--- src/rtl/ifu_spill_pkg.sv ---
// Shared fetch-unit configuration and the halfword-spill state encoding.
package ifu_spill_pkg;

  // Core configuration: datapath width, reset PC, compressed-ISA support.
  localparam int                    CFG_XLEN          = 64;
  localparam logic [CFG_XLEN-1:0]   CFG_RESET_VECTOR  = 64'h0000_0000_8000_0000;
  localparam bit                    CFG_ZCA_SUPPORTED = 1'b1;

  // READY: one ROM read delivers a whole instruction.
  // SPILL: the low half is parked, waiting for the upper half from PC+2.
  typedef enum logic {
    READY = 1'b0,
    SPILL = 1'b1
  } spill_state_e;

endpackage

--- src/rtl/ifu_spill_flopenr.sv ---
// Enabled flop with synchronous active-high reset to a fixed value.
module ifu_spill_flopenr #(
  parameter int               WIDTH       = 8,
  parameter logic [WIDTH-1:0] RESET_VALUE = '0
) (
  input  logic             clk,
  input  logic             reset,
  input  logic             en,
  input  logic [WIDTH-1:0] d,
  output logic [WIDTH-1:0] q
);

  // Reset wins over enable; otherwise load d only when enabled.
  always_ff @(posedge clk) begin
    // NOTE: clocked state uses non-blocking assignment so every flop samples
    // pre-edge values regardless of process evaluation order.
    if (reset)   q <= RESET_VALUE;
    else if (en) q <= d;
  end

endmodule

--- src/rtl/ifu_spill.sv ---
// Fetch PC register plus halfword-spill sequencer. A 32-bit instruction that
// starts on a halfword boundary is fetched in two ROM reads; the first half is
// parked and a merged instruction is presented with the original PC.
module ifu_spill
  import ifu_spill_pkg::*;
#(
  parameter int              XLEN          = CFG_XLEN,
  parameter logic [XLEN-1:0] RESET_VECTOR  = CFG_RESET_VECTOR,
  parameter bit              ZCA_SUPPORTED = CFG_ZCA_SUPPORTED
) (
  input  logic            clk,
  input  logic            reset,
  input  logic            StallF,
  input  logic            FlushF,
  input  logic [XLEN-1:0] PCNextF,
  input  logic [31:0]     IROMInstrF,
  output logic [XLEN-1:0] PCSpillNextF,
  output logic            IROMce,
  output logic [XLEN-1:0] PCF,
  output logic [XLEN-1:0] PCSpillF,
  output logic [31:0]     InstrF,
  output logic            CompressedF,
  output logic            SpillStallF
);

  spill_state_e    state_q, state_d;
  logic [XLEN-1:0] pc_plus2;
  logic            zca_en;
  logic            spill_det;
  logic            capture;
  logic [15:0]     half_q;
  logic [XLEN-1:0] saved_pc_q;

  // The ROM is only enabled when fetch advances; a stalled ROM keeps its data.
  assign IROMce   = ~StallF;
  assign pc_plus2 = PCF + XLEN'(2);
  assign zca_en   = ZCA_SUPPORTED;

  // A spill is a non-compressed instruction starting at PC[1]=1. A flush
  // suppresses detection so the redirect target goes straight to the ROM.
  assign spill_det = zca_en & PCF[1] & (IROMInstrF[1:0] == 2'b11) & ~FlushF;

  // Park the first half only when fetch actually advances to PC+2.
  assign capture = (state_q == READY) & spill_det & ~StallF;

  // State register.
  always_ff @(posedge clk) begin
    if (reset) state_q <= READY;
    else       state_q <= state_d;
  end

  // Next-state: enter SPILL on a captured spill, leave once fetch advances.
  always_comb begin
    state_d = state_q;
    unique case (state_q)
      READY: if (capture) state_d = SPILL;
      SPILL: if (~StallF) state_d = READY;
    endcase
  end

  // Outputs: ROM address, merged instruction and its PC, hazard request.
  always_comb begin
    // NOTE: every output gets a default before the case so no path through
    // this block can leave a value unassigned and infer a latch.
    PCSpillNextF = PCNextF;
    SpillStallF  = 1'b0;
    InstrF       = IROMInstrF;
    PCSpillF     = PCF;
    unique case (state_q)
      READY: begin
        PCSpillNextF = spill_det ? pc_plus2 : PCNextF;
        SpillStallF  = spill_det;
      end
      SPILL: begin
        InstrF   = {IROMInstrF[15:0], half_q};
        PCSpillF = saved_pc_q;
      end
    endcase
  end

  assign CompressedF = (InstrF[1:0] != 2'b11);

  // Fetch PC: follows the ROM address whenever fetch is not stalled.
  ifu_spill_flopenr #(.WIDTH(XLEN), .RESET_VALUE(RESET_VECTOR)) u_pcf (
    .clk   (clk),
    .reset (reset),
    .en    (~StallF),
    .d     (PCSpillNextF),
    .q     (PCF)
  );

  // First half of a spilled instruction.
  ifu_spill_flopenr #(.WIDTH(16), .RESET_VALUE(16'h0)) u_half (
    .clk   (clk),
    .reset (reset),
    .en    (capture),
    .d     (IROMInstrF[15:0]),
    .q     (half_q)
  );

  // PC of the spilled instruction, reported while the upper half arrives.
  ifu_spill_flopenr #(.WIDTH(XLEN), .RESET_VALUE(RESET_VECTOR)) u_saved_pc (
    .clk   (clk),
    .reset (reset),
    .en    (capture),
    .d     (PCF),
    .q     (saved_pc_q)
  );

endmodule
--- config.mk ---
export PLATFORM = ihp-sg13g2
export DESIGN_NAME = ifu_spill
export DESIGN_NICKNAME = d
export VERILOG_FILES = /design/src/rtl/ifu_spill_pkg.sv /design/src/rtl/ifu_spill_flopenr.sv /design/src/rtl/ifu_spill.sv
export SDC_FILE = /design/constraint.sdc
export NUM_CORES = 1
export LEC_CHECK = 0
export BUFFER_PORTS_ARGS = -buffer_cell sg13g2_buf_2
export CORE_MARGIN = 25
export CORE_UTILIZATION = 51
export DETAILED_ROUTE_END_ITERATION = 7
export GPL_ROUTABILITY_DRIVEN = 0
export PLACE_DENSITY = 0.78
export SYNTH_ARGS = -nofsm -noshare
export SYNTH_HDL_FRONTEND = slang
export SYNTH_HIERARCHICAL = 1
export SYNTH_SLANG_ARGS = --single-unit
--- constraint.sdc ---
create_clock -name clk -period 1.9 [get_ports clk]
set_clock_uncertainty 0.2 [all_clocks]
set_input_delay 0.095 -clock clk [delete_from_list [all_inputs] [get_ports clk]]
set_output_delay 0.095 -clock clk [all_outputs]
set_load 0.02 [all_outputs]
==> impl_metrics.csv, run 1 <==
group,metric,value,unit
die,fp.dieW,242,um
power,vdd_ir_drop_max,8.38,mV
min_path,hold_path_class,"in -> reg",
yosys,synth_area_per_cell,16.1,um2
die,ios,327,
sta,fin_crit,2.11,ns
sta,hold_viol_final,0,
yosys,synth_xor_area_frac,0.0310,
clocking,clock_latency,0.37,ns
global_routing,grt_pass1_vias,11200,
detailed_routing,num_vias,11500,
sta,timing.final.ws_setup,-0.208,ns
setup_path,max_stage_delay,0.21,ns
outcome,status,"complete, but fails checks",
cells_and_area,final_area,27700,um2
detailed_routing,ant_nets,0,
power,finalPower,9.14,mW
die,start_util,0.518,
detailed_routing,drt_iter0_markers,848,
setup_path,worst-path-stages,9,
setup_path,cpLargestDelayFamily,"buffers and inverters",
cells_and_area,seq_area,7130,um2
power,p_seq_frac,0.466,
clocking,cts-buffers-inserted,49,
clocking,h-tree-depth,5,
placed_design,io_buffer_count,326,
clocking,clkTransAtPathRegs,0.03,ns
setup_path,path_class,"reg -> out",
clocking,cts.sinks,145,
cells_and_area,multi_input_area,10100,um2
placed_design,place_inst,1734,
detailed_routing,wl_per_cell,28.1,um
setup_path,worst_path_max_delay_cell,"dfrbpq_2",
setup_path,end_kind,"output pin",
clocking,root_buffer,"buf_8",
die,tap_cells,0,
yosys,synth_seq_area_share,0.379,
cells_and_area,diodes,0,
sta,tightest_slew,0.279,ns
cells_and_area,nNetsFinal,2115,
setup_path,reg2reg_from,"u_pcf/q[1]",
die,core_area,36100,um2
die,die_area,58400,um2
sta,finalMaxSlewViolations,0,
yosys,synth-seq-cells,145,
clocking,clock_path_buffers,3,
sta,slew_headroom,0.889,
setup_path,startpoint_type,"flop",
power,power_density,330,nW/um2
detailed_routing,first_pass_iters,5,
setup_path,cp_cell_sequence,"nand4_1 -> buf_1 -> buf_2 -> nor2_2 -> buf_1 -> nand4_1 -> xor2_1 -> o21ai_1 -> buf_2",
sta,fin_crit_sh,1.11,
cells_and_area,final_cells,2028,
cells_and_area,fillCellCount,1450,
die,rows,50,
yosys,synthSimpleGateAreaFrac,0.278,
min_path,min_path_cells,7,
setup_path,ff2ff_path_depth,12,
power,p_sw_frac,0.205,
yosys,synthMuxAreaShare,0.0882,
flow_run,maxCapViolCount,0,
detailed_routing,drc,0,
cells_and_area,area_delta_synth_final,47.8,%
placed_design,pre_cts_ws,0.0186,ns
cells_and_area,drive_gt1_frac,0.343,
placed_design,place_area,22700,um2
setup_path,setup.worst_path.end,"PCSpillNextF[19]",
min_path,hold_start,"PCNextF[54]",
sta,max_freq,474,MHz
sta,setup_viol,58,
detailed_routing,finalWirelength,57000,um
setup_path,path_buf_inv,4,
setup_path,crit_fanout,5,
sta,fanout_violations,1,
yosys,synth_area,18700,um2
yosys,synth_compound_area_frac,0.130,
global_routing,grtUsageTotal,0.122,
placed_design,dp_hpwl,39900,um
die,die_y,242,um
global_routing,grt_overflow_total,0,
global_routing,grt_max_degree,17,
power,combPwrFrac,0.129,
global_routing,grt_pass1_wl,82600,um
setup_path,crit_required,1.60,ns
setup_path,r2r_slack,-0.07,ns
clocking,tritoncts,"done",
yosys,synth_comb_area_leader,"simple AND/OR/NAND/NOR gates",
power,intPower,7.26,mW
yosys,syn_inst,1163,
power,p_switching,1.87,mW
setup_path,rr_endpoint,"u_pcf/q[19]",
yosys,synth_cell_types,34,
yosys,yosysWarningCount,6,
setup_path,arrival,1.81,ns
power,leakage,776,nW
power,clockPowerShare,0.405,
sta,rsz0062_at_grt,"true",
detailed_routing,viasPerCell,5.68,
global_routing,antenna_found_initial,0,
outcome,violations,"fanout limit, setup timing",
setup_path,startpoint,"u_pcf/q[1]",
## kinds of logic after synthesis
group / Yosys count
buffers and inverters: 118
XOR/XNOR: 40
AO/OA/AOI/OAI: 211
flip-flops: 145
multiplexers: 91
other: 4
AND/OR/NAND/NOR: 554
## power groups by stage
stage / Clock, mW / Sequential [mW] / Combinational, mW
after floorplan: 0 / 4.36 / 0.506
after global placement: 0 / 4.28 / 0.942
after detailed placement: 0 / 4.28 / 0.951
after CTS: 3.71 / 4.25 / 1.12
after global routing: 3.86 / 4.26 / 1.26
final: 3.70 / 4.26 / 1.18
## metal layers
layer | wire [um] | up-vias | share of wire | GRT usage
Metal4 | 2640 | 8 | 0.046 | 0.00223
Metal3 | 24200 | 445 | 0.42 | 0.186
Metal2 | 30100 | 5421 | 0.53 | 0.315
Metal5 | 38 | - | 0.00067 | 0
Metal1 | - | 5654 | - | -
## cells in the final DEF, fill, tap and decap left out, drive strengths merged, types with 12 or more instances in the layout
cell type,n
nor3,12
nand2b,145
dlygate4sd3,88
buf,728
dfrbpq,145
mux2,91
and2,15
xor2,15
xnor2,25
nand3,48
o21ai,53
nand4,21
tiehi,145
or4,12
inv,26
nor4,21
nand2,232
a21oi,150
and3,15
## metrics by stage
stage / hold WS (ns) / utilization / TNS (ns)
floorplan: -0.0523 / - / 0
global placement: 0.0836 / 0.629 / 0
detailed placement: 0.0949 / 0.629 / 0
CTS: 0.0479 / 0.756 / -3.40
global route: 0.0331 / 0.767 / -13.16
finish: 0.0286 / 0.767 / -5.15
## repair_timing
action,CTS,global route
setup buffers,142,79
hold buffers,79,11
endpoints found under the setup margin,97,130
hold endpoints to repair,83,11
pin swaps,86,76
gates resized for setup,114,54
## layout make-up
class                           count  share of cell area
Timing Repair Buffer              767               0.279
Clock buffer                       49              0.0543
Clock inverter                     15             0.00295
Multi-Input combinational cell    896               0.366
Inverter                           11             0.00216
Sequential cell                   145               0.257
Tie cell                          145              0.0380
## how the worst min path moves through the flow
| stage | end | slack [ns] |
|---|---|---|
| floorplan | u_half/q[0] | -0.05 |
| global placement | u_half/q[3] | 0.08 |
| detailed placement | u_half/q[4] | 0.09 |
| CTS | u_pcf/q[42] | 0.05 |
| global route | u_pcf/q[52] | 0.03 |
| finish | u_pcf/q[54] | 0.03 |
## state kept, by name, indices dropped and copies added (netlist names)
| name | count |
|---|---|
| state_q | 1 |
| u_half/q | 16 |
| u_pcf/q | 64 |
| u_saved_pc/q | 64 |
## Yosys cell counts, drive strengths merged
library cell    n  area [um2]
xnor2          25         363
a221oi          4        58.1
and4           10         145
or3             1        12.7
a21oi         150        1850
nand2b        145        1320
nor4           21         272
nor2           10        72.6
xor2           15         218
mux2           91        1650
a22oi           4        43.4
or2             5        45.4
and2           15         136
and3           15         191
tiehi           4        29.0
buf           107        1660
nand3          48         435
nor3           12         109
o21ai          53         481
nand4          21         229
nand3b          6        76.2
nand2         232        1980
nor2b           1        9.07
dfrbpq        145        7100
or4            12         176
inv            11        59.9
## worst register-to-register path, stage delays in order, from the launching register on
cell and delay [ns]:
dfrbpq_2 0.21, nand4_1 0.18, buf_1 0.12, buf_2 0.10
nor2_2 0.13, buf_1 0.13, nand4_1 0.15, xor2_1 0.14
o21ai_1 0.16, buf_1 0.11, buf_1 0.08, nand2_1 0.06
a21oi_1 0.09
Note: power is estimated with default switching activity, not from simulation.
==> run 2: changes to the inputs <==
- REMOVE_ABC_BUFFERS: not set -> 1
==> impl_metrics.csv, run 2 (synthesized netlist as in run 1, its figures left out) <==
group,metric,value,unit
outcome,status,"complete, but fails checks",
outcome,violations,"fanout limit, setup timing",
cells_and_area,area_delta_synth_final,48.9,%
global_routing,grt_pass1_vias,11200,
die,fp.dieW,242,um
global_routing,grt_pass1_wl,83600,um
sta,tightest_slew,0.289,ns
setup_path,startpoint_type,"flop",
cells_and_area,fillCellCount,1433,
setup_path,max_stage_delay,0.19,ns
setup_path,end_kind,"output pin",
detailed_routing,viasPerCell,5.78,
power,finalPower,9.09,mW
setup_path,startpoint,"u_pcf/q[54]",
power,intPower,7.25,mW
sta,fin_crit_sh,1.11,
sta,fin_crit,2.10,ns
power,vdd_ir_drop_max,8.98,mV
cells_and_area,final_common_cell,"buf_2",
die,die_y,242,um
sta,rsz0062_at_grt,"true",
detailed_routing,num_vias,11800,
die,die_area,58400,um2
power,p_switching,1.84,mW
cells_and_area,drive_gt1_frac,0.358,
setup_path,crit_fanout,5,
cells_and_area,reg_top3,"u_pcf/q (64), u_saved_pc/q (64), u_half/q (16)",
cells_and_area,multi_input_area,10200,um2
sta,hold_viol_final,0,
detailed_routing,wl_per_cell,28.7,um
die,start_util,0.518,
die,core_area,36100,um2
min_path,min_path_cells,7,
placed_design,pre_cts_ws,0.0294,ns
cells_and_area,seq_area,7130,um2
global_routing,grt_overflow_total,0,
global_routing,grtUsageTotal,0.125,
die,rows,50,
detailed_routing,first_pass_iters,5,
clocking,h-tree-depth,5,
flow_run,maxCapViolCount,0,
placed_design,io_buffer_count,326,
setup_path,crit_required,1.60,ns
setup_path,path_buf_inv,5,
min_path,hold_path_class,"in -> reg",
setup_path,worst-path-stages,10,
clocking,clkTransAtPathRegs,0.03,ns
power,leakage,764,nW
power,combPwrFrac,0.128,
placed_design,dp_hpwl,40500,um
setup_path,reg2reg_from,"u_pcf/q[13]",
global_routing,antenna_found_initial,0,
sta,finalSetupTns,-6.51,ns
sta,max_freq,476,MHz
sta,fanout_violations,1,
detailed_routing,ant_nets,0,
placed_design,place_area,22700,um2
setup_path,ff2ff_path_depth,16,
power,p_seq_frac,0.469,
die,ios,327,
sta,slew_headroom,0.885,
clocking,root_buffer,"buf_8",
setup_path,path_class,"reg -> out",
clocking,cts-buffers-inserted,49,
power,clockPowerShare,0.403,
clocking,cts.sinks,145,
cells_and_area,diodes,0,
power,p_sw_frac,0.202,
sta,timing.final.ws_setup,-0.203,ns
sta,setup_viol,58,
die,tap_cells,0,
detailed_routing,drc,0,
detailed_routing,finalWirelength,58500,um
setup_path,cp_cell_sequence,"nand4_1 -> buf_2 -> nor4_2 -> nand4_1 -> buf_8 -> buf_1 -> buf_8 -> or4_1 -> nand4_1 -> buf_2",
detailed_routing,drt_iter0_markers,1059,
clocking,clock_latency,0.37,ns
power,power_density,326,nW/um2
clocking,tritoncts,"done",
global_routing,grt_max_degree,17,
cells_and_area,nNetsFinal,2124,
clocking,clock_path_buffers,3,
setup_path,arrival,1.81,ns
cells_and_area,final_cell_mix,"buf_2, buf_1, nand2b_1, tiehi, nand2_1",
cells_and_area,final_area,27900,um2
setup_path,worst_path_max_delay_cell,"nand4_1",
setup_path,path_common_cell,"nand4_1",
sta,finalMaxSlewViolations,0,
setup_path,cpLargestDelayFamily,"simple AND/OR/NAND/NOR gates",
min_path,hold_start,"PCNextF[63]",
==> run 2: cell types whose count changed in the layout (fill, tap and decap cells not counted), sizes merged <==
cell         previous run  this run
buf                   728       747
dlygate4sd3            88        78
==> run 2: stage by stage <==
| step | utilization | hold slack [ns] | std cells |
|---|---|---|---|
| 2_1_floorplan | - | -0.0551 | 1197 |
| 3_3_place_gp | 0.629 | 0.0845 | 1735 |
| 3_5_place_dp | 0.629 | 0.0910 | 1735 |
| 4_1_cts | 0.753 | 0.0583 | 2019 |
| 5_1_grt | 0.772 | 0.0132 | 2037 |
| 6_report | 0.772 | 0.00631 | 2037 |
==> run 2: final timing paths <==
path | to | slack (ns)
min | u_pcf/q[63] | 0.006
min reg2reg | u_saved_pc/q[7] | 0.10
max reg2reg | u_pcf/q[55] | -0.20
max | PCSpillNextF[62] | -0.20
==> run 2: per-layer routing <==
metal | GRT usage | vias to the layer above | wire [um]
Metal1 | - | 5670 | -
Metal2 | 0.319 | 5513 | 30700
Metal3 | 0.184 | 582 | 23900
Metal4 | 0.0104 | 8 | 3850
Metal5 | 0 | - | 36
==> run 2: final cells by class <==
class                      instances  share of cell area
multi-input combinational        896               0.366
timing repair buffer             776               0.281
sequential                       145               0.256
clock buffer                      49              0.0540
tie                              145              0.0377
clock inverter                    15             0.00293
inverter                          11             0.00234
==> run 2: power groups by stage <==
stage / combinational, mW / clock (mW) / sequential [mW]
2_1_floorplan: 0.448 / 0 / 4.37
3_5_place_dp: 0.946 / 0 / 4.29
3_3_place_gp: 0.935 / 0 / 4.29
5_1_grt: 1.25 / 3.84 / 4.27
6_report: 1.17 / 3.66 / 4.27
4_1_cts: 1.10 / 3.68 / 4.26
==> run 2: repair_timing <==
item | CTS | global route
pin swaps | 81 | 91
hold endpoints to repair | 87 | 10
endpoints found under the setup margin | 106 | 126
hold buffers | 69 | 10
gates cloned | 0 | 0
setup buffers | 155 | 83
resized for setup | 111 | 100
==> run 2: worst min-delay path, delay by kind of cell <==
kind                   cells  cell delay, ns
AOI/OAI and AO/OA          2            0.11
buffers and inverters      3            0.20
and+or+nand+nor            2            0.11
